This run uses the IHP SG13G2 PDK with a modified .lib file. The gates' delay, capacitance and power values were changed, so the results differ from those of the original IHP SG13G2. The other PDK files (.lef, .gds, wire RC) are unchanged.

==> src/rtl/scratch_dwnld_pkg.sv <==
// Shared types and helpers for the Scratch download router.
// Holds the SDRAM FSM states, the decoded byte destination and the PROM window size.
package scratch_dwnld_pkg;

  typedef enum logic {IDLE, WAIT_ACK} state_e;

  typedef enum logic {TGT_SDRAM, TGT_PROM} target_e;

  typedef struct packed {
    target_e     target;
    logic [1:0]  region;
    logic [24:0] offset;
  } decode_t;

  function automatic logic [25:0] prom_bytes(input int n, input int aw);
    return 26'(n) << aw;
  endfunction

endpackage

==> src/rtl/scratch_dwnld_decode.sv <==
// Combinational ioctl address decode: picks PROM region or SDRAM and computes the offset.
// SDRAM offsets above the PROM window are closed up so SDRAM sees a gap-free image.
module scratch_dwnld_decode
  import scratch_dwnld_pkg::*;
#(
  parameter logic [24:0] PROM_START = 25'h0,
  parameter int          PROM_AW    = 9,
  parameter int          PROM_N     = 2
) (
  input  logic [24:0] addr,
  output decode_t     dec
);

  localparam logic [25:0] PROM_BYTES = prom_bytes(PROM_N, PROM_AW);

  // The extra top bit acts as a borrow flag: set when addr lies below the window.
  logic [26:0] diff;
  assign diff = {2'b00, addr} - {2'b00, PROM_START};

  always_comb begin
    // NOTE: default every field first so no path through the if-chain infers a latch.
    dec = '0;
    if (diff[26]) begin
      dec.target = TGT_SDRAM;
      dec.offset = addr;
    end else if (diff[25:0] < PROM_BYTES) begin
      dec.target = TGT_PROM;
      dec.region = 2'(diff[25:0] >> PROM_AW);
      dec.offset = diff[24:0];
    end else begin
      dec.target = TGT_SDRAM;
      dec.offset = 25'({1'b0, addr} - PROM_BYTES);
    end
  end

endmodule

==> src/rtl/scratch_dwnld_router.sv <==
// Routes ioctl download bytes to PROM_N on-chip PROM regions or to SDRAM via a
// prog_we/sdram_ack handshake with a 1-deep skid buffer, plus load status/count/checksum.
module scratch_dwnld_router
  import scratch_dwnld_pkg::*;
#(
  parameter int          SDRAM_AW   = 22,
  parameter logic [24:0] PROM_START = 25'h0,
  parameter int          PROM_AW    = 9,
  parameter int          PROM_N     = 2,
  parameter bit          SWAB       = 1'b0
) (
  input  logic                clk,
  input  logic                rst_n,
  input  logic                downloading,
  input  logic [24:0]         ioctl_addr,
  input  logic [7:0]          ioctl_data,
  input  logic                ioctl_wr,
  output logic [SDRAM_AW-1:0] prog_addr,
  output logic [7:0]          prog_data,
  output logic [1:0]          prog_mask,
  output logic                prog_we,
  input  logic                sdram_ack,
  output logic [PROM_N-1:0]   prom_we,
  output logic [PROM_AW-1:0]  prom_addr,
  output logic [7:0]          prom_data,
  output logic                dwnld_busy,
  output logic                dwnld_done,
  output logic                overflow,
  output logic [24:0]         byte_cnt,
  output logic [7:0]          checksum
);

  decode_t dec;

  scratch_dwnld_decode #(
    .PROM_START (PROM_START),
    .PROM_AW    (PROM_AW),
    .PROM_N     (PROM_N)
  ) u_decode (
    .addr (ioctl_addr),
    .dec  (dec)
  );

  state_e              state;
  logic                dl_q;
  logic                done_pend;
  logic                sk_full;
  logic [SDRAM_AW-1:0] sk_addr;
  logic [1:0]          sk_mask;
  logic [7:0]          sk_data;

  logic                wr_ok, is_prom, is_sd;
  logic                issue_ok, dropped, accepted, sk_load;
  logic                dl_rise, dl_fall;
  logic [SDRAM_AW-1:0] new_addr;
  logic [1:0]          new_mask;
  logic                unused_offset;

  assign wr_ok    = ioctl_wr && downloading;
  assign is_prom  = wr_ok && (dec.target == TGT_PROM);
  assign is_sd    = wr_ok && (dec.target == TGT_SDRAM);
  assign new_addr = dec.offset[SDRAM_AW:1];
  assign new_mask = (dec.offset[0] ^ SWAB) ? 2'b01 : 2'b10;
  assign unused_offset = ^dec.offset;

  // A new request may be launched when idle or when the current one is acked this cycle.
  assign issue_ok = (state == IDLE) || sdram_ack;
  assign dropped  = is_sd && !issue_ok && sk_full;
  assign accepted = wr_ok && !dropped;
  // Skid is written when it frees up on issue and refills, or when it is empty and must hold.
  assign sk_load  = is_sd && (issue_ok ? sk_full : !sk_full);

  assign dl_rise  = downloading && !dl_q;
  assign dl_fall  = !downloading && dl_q;

  assign dwnld_busy = downloading || prog_we || sk_full;
  assign dwnld_done = done_pend && (state == IDLE) && !sk_full;

  // NOTE: sequential state uses non-blocking assignments so every flop samples pre-edge values.
  always_ff @(posedge clk or negedge rst_n) begin
    if (!rst_n) begin
      state     <= IDLE;
      prog_we   <= 1'b0;
      prog_addr <= '0;
      prog_data <= '0;
      prog_mask <= '0;
      sk_full   <= 1'b0;
    end else if (issue_ok) begin
      if (sk_full) begin
        prog_addr <= sk_addr;
        prog_data <= sk_data;
        prog_mask <= sk_mask;
        prog_we   <= 1'b1;
        state     <= WAIT_ACK;
        sk_full   <= is_sd;
      end else if (is_sd) begin
        prog_addr <= new_addr;
        prog_data <= ioctl_data;
        prog_mask <= new_mask;
        prog_we   <= 1'b1;
        state     <= WAIT_ACK;
      end else begin
        prog_we   <= 1'b0;
        state     <= IDLE;
      end
    end else if (is_sd && !sk_full) begin
      sk_full <= 1'b1;
    end
  end

  // NOTE: skid payload is qualified by sk_full, so it needs no reset and carries none.
  always_ff @(posedge clk) begin
    if (sk_load) begin
      sk_addr <= new_addr;
      sk_mask <= new_mask;
      sk_data <= ioctl_data;
    end
  end

  always_ff @(posedge clk or negedge rst_n) begin
    if (!rst_n) begin
      prom_we   <= '0;
      prom_addr <= '0;
      prom_data <= '0;
    end else begin
      prom_we <= is_prom ? (PROM_N'(1) << dec.region) : '0;
      if (is_prom) begin
        prom_addr <= dec.offset[PROM_AW-1:0];
        prom_data <= ioctl_data;
      end
    end
  end

  always_ff @(posedge clk or negedge rst_n) begin
    if (!rst_n) begin
      dl_q      <= 1'b0;
      done_pend <= 1'b0;
      byte_cnt  <= '0;
      checksum  <= '0;
      overflow  <= 1'b0;
    end else begin
      dl_q <= downloading;
      if (dl_rise) begin
        byte_cnt  <= 25'(accepted);
        checksum  <= accepted ? ioctl_data : 8'h00;
        overflow  <= dropped;
        done_pend <= 1'b0;
      end else begin
        if (accepted) begin
          byte_cnt <= byte_cnt + 25'd1;
          checksum <= checksum + ioctl_data;
        end
        if (dropped)
          overflow <= 1'b1;
        if (dwnld_done)
          done_pend <= 1'b0;
        if (dl_fall)
          done_pend <= 1'b1;
      end
    end
  end

endmodule
==> config.mk <==
export PLATFORM = ihp-sg13g2
export DESIGN_NAME = scratch_dwnld_router
export DESIGN_NICKNAME = d
export VERILOG_FILES = /design/src/rtl/scratch_dwnld_pkg.sv /design/src/rtl/scratch_dwnld_decode.sv /design/src/rtl/scratch_dwnld_router.sv
export SDC_FILE = /design/constraint.sdc
export NUM_CORES = 1
export LEC_CHECK = 0
export ABC_AREA = 1
export ABC_CLOCK_PERIOD_IN_PS = 1200
export BUFFER_PORTS_ARGS = -buffer_cell sg13g2_buf_4
export CAP_MARGIN = 10
export CORE_MARGIN = 18
export CORE_UTILIZATION = 30
export CTS_CLUSTER_SIZE = 4
export DETAILED_ROUTE_END_ITERATION = 10
export LIB_FILES = /design/modified/sg13g2_stdcell_typ_1p20V_25C.lib
export PLACE_DENSITY = 0.57
export RECOVER_POWER = 50
export SETUP_SLACK_MARGIN = 0.1
export SLEW_MARGIN = 20
export SYNTH_ARGS = -nofsm -noshare
export SYNTH_HDL_FRONTEND = slang
export SYNTH_SLANG_ARGS = --single-unit
export TNS_END_PERCENT = 30
==> constraint.sdc <==
create_clock -name clk -period 1.2 [get_ports clk]
set_input_delay 0.12 -clock clk [delete_from_list [all_inputs] [get_ports clk]]
set_output_delay 0.12 -clock clk [all_outputs]
set_load 0.01 [all_outputs]
==> ihp-sg13g2_excerpts/config.mk <==
# From ihp-sg13g2/config.mk (excerpt)
# The design's config.mk overrides what is set with ?=.
export DONT_USE_CELLS += \
sg13g2_lgcp_1 \
sg13g2_sighold \
sg13g2_slgcp_1 \
sg13g2_dfrbp_2
export IO_PLACER_V ?= Metal2
export IO_PLACER_H ?= Metal3
export MIN_ROUTING_LAYER    ?= Metal2
export MAX_ROUTING_LAYER    ?= Metal5
==> ihp-sg13g2_excerpts/tech.lef <==
# From ihp-sg13g2/lef/sg13g2_tech.lef (excerpt)
LAYER Metal2
  TYPE ROUTING ;
  DIRECTION VERTICAL ;
  PITCH 0.48 ;
  WIDTH 0.20 ;
END Metal2
LAYER Metal3
  TYPE ROUTING ;
  DIRECTION HORIZONTAL ;
  PITCH 0.42 ;
  WIDTH 0.20 ;
END Metal3
LAYER Metal4
  TYPE ROUTING ;
  DIRECTION VERTICAL ;
  PITCH 0.48 ;
  WIDTH 0.20 ;
END Metal4
LAYER Metal5
  TYPE ROUTING ;
  DIRECTION HORIZONTAL ;
  PITCH 0.42 ;
  WIDTH 0.20 ;
END Metal5
# From ihp-sg13g2/lef/sg13g2_stdcell.lef (excerpt)
SITE CoreSite
  CLASS CORE ;
  SIZE 0.48 BY 3.78 ;
END CoreSite
==> ihp-sg13g2_excerpts/setRC.tcl <==
# From ihp-sg13g2/setRC.tcl (excerpt)
# kohm/um and pF/um, for estimates until the routed wires are extracted.
set_layer_rc -layer Metal2 -resistance 2.53519E-03 -capacitance 1.69121E-04
set_layer_rc -layer Metal3 -resistance 1.54329E-03 -capacitance 1.82832E-04
set_layer_rc -layer Metal4 -resistance 6.31424E-04 -capacitance 1.66454E-04
set_layer_rc -layer Metal5 -resistance 6.84051E-04 -capacitance 8.57431E-05
set_wire_rc -signal -resistance 2.07259E-03 -capacitance 1.73072E-04
set_wire_rc -clock -resistance 2.48603E-03 -capacitance 1.44812E-04
==> ihp-sg13g2_excerpts/modified/cells.lib <==
/* modified .lib: these are not the original PDK's values */
/* Excerpt of the modified library that the flow read. It holds, for a selection of cell families,
   the type with the most total area after synthesis. It also covers part of the worst setup path
   after synthesis. Delay tables are given for some arcs of that path, cut to the rows and columns
   near its slews and loads. Further tables are examples, with their first few index points only.
   Other cells, attributes and tables are omitted. */
/* /design/modified/sg13g2_stdcell_typ_1p20V_25C.lib (modified) */
library (sg13g2_stdcell_typ_1p20V_25C) {
  delay_model : table_lookup;
  capacitive_load_unit (1,pf);
  leakage_power_unit : "1pW";
  time_unit : "1ns";
  voltage_unit : "1V";
  input_threshold_pct_fall : 50;
  input_threshold_pct_rise : 50;
  nom_voltage : 1.2;
  output_threshold_pct_fall : 50;
  output_threshold_pct_rise : 50;
  slew_lower_threshold_pct_fall : 20;
  slew_lower_threshold_pct_rise : 20;
  slew_upper_threshold_pct_fall : 80;
  slew_upper_threshold_pct_rise : 80;
  power_lut_template (POWER_7x7ds1) {
    variable_1 : input_transition_time;
    variable_2 : total_output_net_capacitance;
  }
  lu_table_template (TIMING_DELAY_7x7ds1) {
    variable_1 : input_net_transition;
    variable_2 : total_output_net_capacitance;
  }
  power_lut_template (passive_POWER_7x1ds1) {
    variable_1 : input_transition_time;
  }
  cell (sg13g2_a21oi_1) {
    area : 9.072;
    cell_leakage_power : 120.201;
    pin (Y) {
      direction : "output";
      function : "!((A1*A2)+B1)";
      internal_power () {
        related_pin : "B1";
        rise_power (POWER_7x7ds1) {
          index_1 ("0.0186, 0.0966, 0.174");
          index_2 ("0.001, 0.0234, 0.039");
          values ( \
            "0.00213864, 0.00256534, 0.00252598", \
            "0.00208195, 0.00232801, 0.00237381", \
            "0.00222881, 0.00225501, 0.00231175" \
          );
        }
      }
    }
    pin (A1) {
      direction : "input";
      capacitance : 0.00358656;
      rise_capacitance : 0.00355324;
      fall_capacitance : 0.00361988;
    }
    pin (A2) {
      direction : "input";
      capacitance : 0.00362889;
      rise_capacitance : 0.00368403;
      fall_capacitance : 0.00357376;
    }
    pin (B1) {
      direction : "input";
      capacitance : 0.00342517;
      rise_capacitance : 0.00350907;
      fall_capacitance : 0.00334127;
    }
  }
  cell (sg13g2_a21oi_2) {
    area : 14.5152;
    pin (Y) {
      direction : "output";
      function : "!((A1*A2)+B1)";
      timing () {
        related_pin : "A2";
        timing_sense : negative_unate;
        timing_type : combinational;
        cell_rise (TIMING_DELAY_7x7ds1) {
          index_1 ("0.0186, 0.0966");
          index_2 ("0.001, 0.0468");
          values ( \
            "0.0280475, 0.102148", \
            "0.0432017, 0.120371" \
          );
        }
      }
    }
    pin (A1) {
      direction : "input";
      capacitance : 0.00691752;
      rise_capacitance : 0.00685215;
      fall_capacitance : 0.00698287;
    }
    pin (A2) {
      direction : "input";
      capacitance : 0.00723553;
      rise_capacitance : 0.00734392;
      fall_capacitance : 0.00712715;
    }
    pin (B1) {
      direction : "input";
      capacitance : 0.00671173;
      rise_capacitance : 0.00688016;
      fall_capacitance : 0.00654329;
    }
  }
  cell (sg13g2_and3_1) {
    area : 12.7008;
    cell_leakage_power : 108.53;
    pin (X) {
      direction : "output";
      function : "(A*B*C)";
      timing () {
        related_pin : "A";
        timing_sense : positive_unate;
        timing_type : combinational;
        cell_rise (TIMING_DELAY_7x7ds1) {
          index_1 ("0.0186, 0.0966, 0.174");
          index_2 ("0.001, 0.0234, 0.039");
          values ( \
            "0.0665263, 0.122476, 0.155009", \
            "0.090058, 0.146385, 0.179131", \
            "0.107188, 0.164651, 0.197413" \
          );
        }
      }
    }
    pin (A) {
      direction : "input";
      capacitance : 0.00299215;
      rise_capacitance : 0.00298375;
      fall_capacitance : 0.00300054;
    }
    pin (B) {
      direction : "input";
      capacitance : 0.002967;
      rise_capacitance : 0.00301671;
      fall_capacitance : 0.0029173;
    }
    pin (C) {
      direction : "input";
      capacitance : 0.00297653;
      rise_capacitance : 0.0030404;
      fall_capacitance : 0.00291265;
    }
  }
  cell (sg13g2_buf_16) {
    area : 45.36;
    pin (X) {
      direction : "output";
      function : "A";
      timing () {
        related_pin : "A";
        timing_sense : positive_unate;
        timing_type : combinational;
        cell_fall (TIMING_DELAY_7x7ds1) {
          index_1 ("0.0186, 0.0966, 0.174");
          index_2 ("0.001, 0.3744");
          values ( \
            "0.0504983, 0.103648", \
            "0.0801256, 0.13431", \
            "0.0997968, 0.155615" \
          );
        }
      }
    }
    pin (A) {
      direction : "input";
      capacitance : 0.0228469;
      rise_capacitance : 0.02323;
      fall_capacitance : 0.0224638;
    }
  }
  cell (sg13g2_buf_4) {
    area : 14.5152;
    cell_leakage_power : 441.934;
    pin (X) {
      direction : "output";
      function : "A";
      timing () {
        related_pin : "A";
        timing_sense : positive_unate;
        timing_type : combinational;
        cell_fall (TIMING_DELAY_7x7ds1) {
          index_1 ("0.0186, 0.0966, 0.174");
          index_2 ("0.001, 0.0936, 0.156");
          values ( \
            "0.0499557, 0.101317, 0.129647", \
            "0.0798761, 0.132044, 0.1605", \
            "0.09962, 0.153457, 0.181887" \
          );
        }
      }
    }
    pin (A) {
      direction : "input";
      capacitance : 0.00496088;
      rise_capacitance : 0.00517133;
      fall_capacitance : 0.00475045;
    }
  }
  cell (sg13g2_dfrbpq_1) {
    area : 48.9888;
    cell_leakage_power : 515.621;
    pin (Q) {
      direction : "output";
      function : "IQ";
      timing () {
        related_pin : "CLK";
        timing_sense : non_unate;
        timing_type : rising_edge;
        cell_rise (TIMING_DELAY_7x7ds1) {
          index_1 ("0.0186, 0.0966, 0.174");
          index_2 ("0.001, 0.0234");
          values ( \
            "0.121923, 0.172814", \
            "0.151229, 0.202568", \
            "0.171251, 0.222495" \
          );
        }
      }
    }
    pin (CLK) {
      direction : "input";
      capacitance : 0.00271429;
      rise_capacitance : 0.00290996;
      fall_capacitance : 0.002486;
      internal_power () {
        rise_power (passive_POWER_7x1ds1) {
          index_1 ("0.0186, 0.0966");
          values ( \
            "0.00773276, 0.00746235" \
          );
        }
      }
    }
    pin (D) {
      direction : "input";
      capacitance : 0.00139123;
      rise_capacitance : 0.00138134;
      fall_capacitance : 0.00140113;
    }
    pin (RESET_B) {
      direction : "input";
      capacitance : 0.00498493;
      rise_capacitance : 0.00499466;
      fall_capacitance : 0.00497681;
    }
    ff (IQ,IQN) {
      clear : "RESET_B'";
      clocked_on : "CLK";
      next_state : "D";
    }
  }
  cell (sg13g2_inv_1) {
    area : 5.4432;
    cell_leakage_power : 61.1131;
    pin (Y) {
      direction : "output";
      function : "!(A)";
    }
    pin (A) {
      direction : "input";
      capacitance : 0.0029248;
      rise_capacitance : 0.00297758;
      fall_capacitance : 0.00287202;
    }
  }
  cell (sg13g2_inv_2) {
    area : 7.2576;
    pin (Y) {
      direction : "output";
      function : "!(A)";
      timing () {
        related_pin : "A";
        timing_sense : negative_unate;
        timing_type : combinational;
        cell_rise (TIMING_DELAY_7x7ds1) {
          index_1 ("0.0186, 0.0966");
          index_2 ("0.001, 0.0468");
          values ( \
            "0.0114444, 0.0539533", \
            "0.0215446, 0.0810982" \
          );
        }
      }
    }
    pin (A) {
      direction : "input";
      capacitance : 0.00578838;
      rise_capacitance : 0.00589193;
      fall_capacitance : 0.00568482;
    }
  }
  cell (sg13g2_nand2_1) {
    area : 7.2576;
    cell_leakage_power : 69.8712;
    pin (Y) {
      direction : "output";
      function : "!(A*B)";
    }
    pin (A) {
      direction : "input";
      capacitance : 0.00314566;
      rise_capacitance : 0.00319113;
      fall_capacitance : 0.0031002;
    }
    pin (B) {
      direction : "input";
      capacitance : 0.00324615;
      rise_capacitance : 0.00337467;
      fall_capacitance : 0.00311762;
    }
  }
  cell (sg13g2_nand3_1) {
    area : 9.072;
    pin (Y) {
      direction : "output";
      function : "!(A*B*C)";
      timing () {
        related_pin : "A";
        timing_sense : negative_unate;
        timing_type : combinational;
        cell_fall (TIMING_DELAY_7x7ds1) {
          index_1 ("0.0186, 0.0966, 0.174");
          index_2 ("0.001, 0.0234");
          values ( \
            "0.0333865, 0.136985", \
            "0.0527597, 0.164982", \
            "0.0650812, 0.19177" \
          );
        }
      }
    }
    pin (A) {
      direction : "input";
      capacitance : 0.00313895;
      rise_capacitance : 0.00317816;
      fall_capacitance : 0.00309974;
    }
    pin (B) {
      direction : "input";
      capacitance : 0.00328034;
      rise_capacitance : 0.00339525;
      fall_capacitance : 0.00316544;
    }
    pin (C) {
      direction : "input";
      capacitance : 0.0032473;
      rise_capacitance : 0.00337927;
      fall_capacitance : 0.00311532;
    }
  }
  cell (sg13g2_nor2_1) {
    area : 7.2576;
    cell_leakage_power : 95.362;
    pin (Y) {
      direction : "output";
      function : "!(A+B)";
      timing () {
        related_pin : "B";
        timing_sense : negative_unate;
        timing_type : combinational;
        cell_fall (TIMING_DELAY_7x7ds1) {
          index_1 ("0.0186, 0.0966, 0.174, 0.3294");
          index_2 ("0.001, 0.0234");
          values ( \
            "0.0138214, 0.0464566", \
            "0.0272138, 0.075462", \
            "0.0343625, 0.0971189", \
            "0.0433876, 0.129502" \
          );
        }
      }
      internal_power () {
        related_pin : "B";
        rise_power (POWER_7x7ds1) {
          index_1 ("0.0186, 0.0966, 0.174");
          index_2 ("0.001, 0.0234, 0.039");
          values ( \
            "0.00214703, 0.00254861, 0.00255102", \
            "0.00206685, 0.00230515, 0.00233929", \
            "0.00221496, 0.00228389, 0.00230219" \
          );
        }
      }
    }
    pin (A) {
      direction : "input";
      capacitance : 0.00337515;
      rise_capacitance : 0.00334352;
      fall_capacitance : 0.00340679;
    }
    pin (B) {
      direction : "input";
      capacitance : 0.00324016;
      rise_capacitance : 0.00332197;
      fall_capacitance : 0.00315833;
    }
  }
  cell (sg13g2_o21ai_1) {
    area : 9.072;
    cell_leakage_power : 93.7136;
    pin (Y) {
      direction : "output";
      function : "!((A1+A2)*B1)";
      timing () {
        related_pin : "A1";
        timing_sense : negative_unate;
        timing_type : combinational;
        cell_rise (TIMING_DELAY_7x7ds1) {
          index_1 ("0.0186, 0.0966");
          index_2 ("0.001, 0.0234");
          values ( \
            "0.0380997, 0.127467", \
            "0.0543485, 0.145938" \
          );
        }
      }
    }
    pin (A1) {
      direction : "input";
      capacitance : 0.00407958;
      rise_capacitance : 0.00419166;
      fall_capacitance : 0.00396749;
    }
    pin (A2) {
      direction : "input";
      capacitance : 0.00404213;
      rise_capacitance : 0.00426832;
      fall_capacitance : 0.00381593;
    }
    pin (B1) {
      direction : "input";
      capacitance : 0.00388365;
      rise_capacitance : 0.00399254;
      fall_capacitance : 0.00377476;
    }
  }
  cell (sg13g2_tiehi) {
    area : 7.2576;
    cell_leakage_power : 44.1302;
    pin (L_HI) {
      direction : "output";
      function : "1";
    }
  }
  cell (sg13g2_xnor2_1) {
    area : 14.5152;
    cell_leakage_power : 198.662;
    pin (Y) {
      direction : "output";
      function : "!(A^B)";
      timing () {
        related_pin : "A";
        timing_sense : non_unate;
        timing_type : combinational;
        cell_rise (TIMING_DELAY_7x7ds1) {
          index_1 ("0.0186, 0.0966");
          index_2 ("0.001, 0.0234");
          values ( \
            "0.0489565, 0.167773", \
            "0.073744, 0.196725" \
          );
        }
      }
    }
    pin (A) {
      direction : "input";
      capacitance : 0.00697102;
      rise_capacitance : 0.00701218;
      fall_capacitance : 0.00692986;
    }
    pin (B) {
      direction : "input";
      capacitance : 0.0063095;
      rise_capacitance : 0.00633592;
      fall_capacitance : 0.00628309;
    }
  }
}
(results with the modified .lib)
Word-level counts from Yosys, hierarchy flattened:

Index checks and enable logic that the tools add are counted.
W data, S select, Z words.

* register bits: 121
* bits in latches: 0
* memory bits (writable): 0
* ROM bits: 0
* bits of input ports: 38
* output and inout bits: 88
* logic and storage cells: 76
* memories kept: 0

* add/sub/neg operators: 3
* multipliers: 0
* div/mod/pow operators: 0
* magnitude comparators: 1
* equality and inequality tests: 0
* shift operators: 1
* mux-type cells: 27
* bitwise gates (word level): 2
* reduce and logical (&&, ||, !) cells: 26

Operators with widths (number)
* $mux W25: 2
* $mux W22: 2
* $mux W8: 5
* $add A25 B1 Y25 const B: 1
* $lt A25 B11 Y1 const B: 1
* $mux W23: 1
* $sub A23 B11 Y23 const B: 1
* $logic_and A1 B1 Y1: 12
* $mux W1: 12
* $mux W2: 5
* $add A8 B8 Y8: 1
* $reduce_bool A2 Y1: 4
* $logic_not A1 Y1: 5
* $logic_or A1 B1 Y1: 3
* $reduce_bool A3 Y1: 1
* $not A1 Y1: 2
* $reduce_and A2 Y1: 1
* $shl A1 B2 Y2 const A: 1

Depth between registers and ports, before layout:

* word-level depth: 10
* depth in mapped cells: 16
* gate-level depth less buffers: 16

Cells and area by module:

From an unflattened synthesis, not the netlist that was laid out.

* cells, all modules: 686
* area total of the unflattened synthesis: 10637.6 um2

By module, submodules not included
* scratch_dwnld_router: instances 1, cells an instance 617, area each 10009.9 um2, seq. area each 5927.6 um2
* scratch_dwnld_decode: instances 1, cells an instance 69, area each 627.8 um2, seq. area each 0.0 um2

Worst setup path after synthesis:

OpenSTA, ideal clock, no wires.

* kind: input -> register
* from: in ioctl_addr[10]
* to: reg sk_addr[0]
* setup time: 0.090 ns
* data arrival time: 1.090 ns
* data required time: 1.110 ns
* setup slack: 0.021 ns
* stages: 15
* path buffers: 4
* cells stage by stage: nor2_2 -> nand3_1 -> nor3_2 -> nand3_1 -> nor3_2 -> nand3_1 -> buf_2 -> nor3_2 -> nor2_1 -> inv_2 -> nor2_1 -> buf_4 -> buf_16 -> buf_16 -> a21oi_2

* longest elaborated chain between the ends: 5
* elaborated cells on any way between the ends: 6
* classes of those cells: order compare (1); mux (2); bitwise (1); reduce/logical (2)

Ends and longest elaborated chain
* from (decl): line scratch_dwnld_router.sv:15 `input logic [24:0] ioctl_addr,`
* $lt A25 B11 Y1 (*): line scratch_dwnld_decode.sv:26 `end else if (diff[25:0] < PROM_BYTES) begin`
* $mux W1: line scratch_dwnld_decode.sv:26
* $not A1 Y1: line scratch_dwnld_router.sv:61 `assign is_sd = wr_ok && (dec.target == TGT_SDRAM);`
* $logic_and A1 B1 Y1: line scratch_dwnld_router.sv:61
* $logic_and A1 B1 Y1: line scratch_dwnld_router.sv:71 `assign sk_load = is_sd && (issue_ok ? sk_full : !sk_full);`
* to (signal assigned): line scratch_dwnld_router.sv:114 `sk_addr <= new_addr;`
* to (decl): line scratch_dwnld_router.sv:48 `logic [SDRAM_AW-1:0] sk_addr;`

Every way passes the cells marked *; elsewhere a longest branch is shown, timed or not.
A chain may end at the register's enable or synchronous reset.

Worst setup path after layout:

* from: reg sk_full
* to: out dwnld_busy

* longest elaborated chain between the ends: 1

Ends and longest elaborated chain
* from (decl): line scratch_dwnld_router.sv:47 `logic sk_full;`
* from (signal assigned): line scratch_dwnld_router.sv:95 `sk_full <= is_sd;`
* $logic_or A1 B1 Y1: line scratch_dwnld_router.sv:76 `assign dwnld_busy = downloading || prog_we || sk_full;`
* to (decl): line scratch_dwnld_router.sv:26 `output logic dwnld_busy,`

Every way passes these cells.

The excerpt's cells in the synthesized netlist:

Instances and area
* dfrbpq_1: number 121, total area 5927.6 um2
* nor2_1: number 148, total area 1074.1 um2
* a21oi_1: number 115, total area 1043.3 um2
* inv_1: number 94, total area 511.7 um2
* nand2_1: number 46, total area 333.8 um2
* o21ai_1: number 27, total area 244.9 um2
* buf_4: number 15, total area 217.7 um2
* a21oi_2: number 11, total area 159.7 um2
* xnor2_1: number 7, total area 101.6 um2
* buf_16: number 2, total area 90.7 um2
* nand3_1: number 10, total area 90.7 um2
* inv_2: number 2, total area 14.5 um2
* and3_1: number 1, total area 12.7 um2
* tiehi: number 1, total area 7.3 um2
* types not in the excerpt (17): number 100, total area 1077.4 um2
* total: number 700, total area 10907.8 um2

Worst setup path after synthesis, arc by arc:

OpenSTA, ideal clock, no wires.

* kind: input -> register
* arrival at the input port: 0.1200 ns

Arcs
* nor2_2: arc A to Y, edges fall to rise, input slew 0.0000 ns, fanout 2, load 0.0062 pF, arc delay 0.0308 ns
* nand3_1: arc A to Y, edges rise to fall, input slew 0.0259 ns, fanout 4, load 0.0159 pF, arc delay 0.1045 ns
* nor3_2: arc C to Y, edges fall to rise, input slew 0.1155 ns, fanout 3, load 0.0095 pF, arc delay 0.0713 ns
* nand3_1: arc A to Y, edges rise to fall, input slew 0.0683 ns, fanout 4, load 0.0159 pF, arc delay 0.1182 ns
* nor3_2: arc C to Y, edges fall to rise, input slew 0.1183 ns, fanout 5, load 0.0162 pF, arc delay 0.0920 ns
* nand3_1: arc A to Y, edges rise to fall, input slew 0.0930 ns, fanout 1, load 0.0034 pF, arc delay 0.0641 ns
* buf_2: arc A to X, edges fall to fall, input slew 0.0500 ns, fanout 5, load 0.0195 pF, arc delay 0.0806 ns
* nor3_2: arc C to Y, edges fall to rise, input slew 0.0346 ns, fanout 6, load 0.0215 pF, arc delay 0.0910 ns
* nor2_1: arc B to Y, edges rise to fall, input slew 0.1067 ns, fanout 2, load 0.0092 pF, arc delay 0.0465 ns
* inv_2: arc A to Y, edges fall to rise, input slew 0.0325 ns, fanout 2, load 0.0069 pF, arc delay 0.0191 ns
* nor2_1: arc B to Y, edges rise to fall, input slew 0.0154 ns, fanout 1, load 0.0048 pF, arc delay 0.0186 ns
* buf_4: arc A to X, edges fall to fall, input slew 0.0212 ns, fanout 6, load 0.0472 pF, arc delay 0.0766 ns
* buf_16: arc A to X, edges fall to fall, input slew 0.0400 ns, fanout 10, load 0.0504 pF, arc delay 0.0657 ns
* buf_16: arc A to X, edges fall to fall, input slew 0.0208 ns, fanout 10, load 0.0711 pF, arc delay 0.0613 ns
* a21oi_2: arc A2 to Y, edges fall to rise, input slew 0.0234 ns, fanout 1, load 0.0014 pF, arc delay 0.0296 ns

* data arrival time: 1.0897 ns
* data required time: 1.1104 ns
* setup slack: 0.0206 ns

(results with the modified .lib)
==> metrics.yaml <==
clock.fmax_ghz: 0.944
path_clk_slew_ps: 20
via_per_inst: 5.25
cp_max_fo: 8
start_util_pct: 30.4
first_iter_violations: 177
cts_root_buffer: "buf_8"
die_height_um: 227
power.density_mw_per_mm2: 710
cts_sinks: 121
clk_path_buf_depth: 3
start_kind: "flip-flop"
hold_path_class: "input port to flip-flop"
drv_fanout: 1
slew_violations: 0
r2r_start: "byte_cnt[0]"
final_layout_size_suffix_gt1_share_pct: 20.3
synth_seq_cells: 121
coreArea_mm2: 0.0359
antenna_found_initial: 0
rsz0062_at_grt: "true"
ir_drop_mv: 7.69
ant_nets: 0
cts-buffers-inserted: 49
cts.htree.levels: 5
relSlewSlack_pct: 89.7
holdWs_ps: 25.8
hold_viol: 0
layout_common_cells: "nor2_1, dfrbpq_1, a21oi_1, inv_1, buf_1"
syn_area_per_cell_um2: 15.6
rr_worst_depth: 14
timing.rr.end: "byte_cnt[20]"
diodes: 0
dpl.hpwl_mm: 18.0
arrival_ps: 940
dpl_cell_area_mm2: 0.0135
worstSetupPathType: "flip-flop to primary output"
crit_required_ps: 1080
endpoint_kind: "primary output"
grt_pass1_vias: 5599
r2r_slack_ps: 160
grt_pass1_wl_mm: 36.8
finalCritPeriodShare_pct: 88.2
finalSetupViolations: 0
fin_skew_ps: 5.18
syn-instance-count: 700
finalWirelength_mm: 23.4
wire_per_inst_um: 23.2
p_leak_nw: 1150
tightest_slew_ps: 259
netlist_area_mm2: 0.0109
violations: "max-fanout violations"
port_buffers: 125
status: "complete, but fails checks"
dieWidth_um: 227
ys_types: 31
ys.warnings.count: 1
num_vias: 5306
finalCriticalPeriod_ps: 1060
final_common_cell: "nor2_1"
grt_max_degree: 17
total_power_mw: 11.1
finalNetCount: 1044
layoutNonFillerInstCount: 1011
crit_end: "dwnld_busy"
place_inst: 912
die_area_mm2: 0.0514
io_pins: 126
route.detailed.drc: 0
fin_area_mm2: 0.0156
taps: 0
synthToLayoutAreaGrowth_pct: 43.2
ys_seq_area_share_pct: 54.3
grt_util_all_layers_pct: 6.21
crit_start: "sk_full"
cts_tree: "built"
rows: 50
clk_latency_ps: 320
firstDrtPassIters: 4
gp_congestion: 0.518
globalRouteOverflowTotal: 0
max-cap-violations: 0
==> cell type report <==
class | count | area, um2
Fill cell | 2199 | 20300
Sequential cell | 121 | 5930
Multi-Input combinational cell | 447 | 4030
Timing Repair Buffer | 259 | 3350
Clock buffer | 49 | 1500
Inverter | 96 | 532
Tie cell | 32 | 232
Clock inverter | 7 | 38.1
==> worst min-delay path by stage <==
stage,to,depth (start not counted),slack (ps),from
final,sk_addr[9],4,30,ioctl_addr[10]
after global routing,sk_addr[9],4,20,ioctl_addr[10]
after detailed placement,sk_mask[1],2,200,sk_mask[1]
after floorplan,dl_q,0,150,downloading
after CTS,sk_addr[19],6,4,ioctl_addr[20]
after global placement,sk_mask[1],2,200,sk_mask[1]
==> synthesized netlist by cell type (all sizes together) <==
cell	number	area, um2
o21ai	27	245
nand2b	4	36.3
nor4	1	10.9
nand3	10	90.7
nand3b	4	50.8
a22oi	9	97.6
xnor2	7	102
inv	96	526
xor2	2	29.0
a21o	3	38.1
nor2	154	1140
tiehi	1	7.26
a221oi	5	72.6
dfrbpq	121	5930
nand4	2	21.8
buf	35	466
and3	1	12.7
nor3	27	310
nand2	48	356
nor2b	17	165
a21oi	126	1200
==> what timing repair did <==
action	in CTS	in global routing
gates resized for setup	8	18
gates cloned	0	0
pin swaps	4	8
hold buffers	28	0
hold endpoints to repair	70	0
setup buffers	4	11
setup endpoints to repair	6	81
==> routing by layer <==
layer   track usage (%)  vias to the layer above  wire [um]
Metal1                -                     2950          -
Metal2             14.5                     2325      12200
Metal3             10.7                       29      11100
Metal4                0                        2        103
Metal5                0                        -          7
==> through the flow <==
step	util, %	worst slack (ps)	TNS (ps)
2_1_floorplan	-	31.0	0
3_3_place_gp	37.7	-59.8	-2850
3_5_place_dp	37.7	-72.1	-3650
4_1_cts	43.4	101	0
5_1_grt	43.5	39.3	0
6_report	43.5	141	0
==> cells by family (layout without fill, tap and decap cells) <==
kind of cell	Yosys count	in the layout	share of synthesized area, %
compound gates	170	170	15.2
xor+xnor	9	9	1.20
buf+inv	131	411	9.10
flops	121	121	54.3
other cells	1	32	0.0665
simple gates	268	268	20.1
==> flip-flops by register name (all words and copies together) (netlist names) <==
register / flops
state: 1
prom_addr: 9
sk_mask: 2
prog_mask: 2
prog_data: 8
sk_full: 1
prog_addr: 22
prom_we: 2
overflow: 1
sk_addr: 22
checksum: 8
sk_data: 8
dl_q: 1
prom_data: 8
byte_cnt: 25
done_pend: 1
==> worst max-delay path, stage by stage (launching register included) <==
cell	delay (ps)
dfrbpq_1	190
inv_1	60
buf_1	150
nand3_1	130
buf_4	90
==> report_power, final <==
| group | switching [mW] | internal (mW) |
|---|---|---|
| Combinational | 1.00 | 0.745 |
| Sequential | 0.306 | 4.67 |
| Clock | 1.78 | 2.58 |
| Total | 3.09 | 8.00 |
No activity file was read; power rests on OpenSTA's default activity.
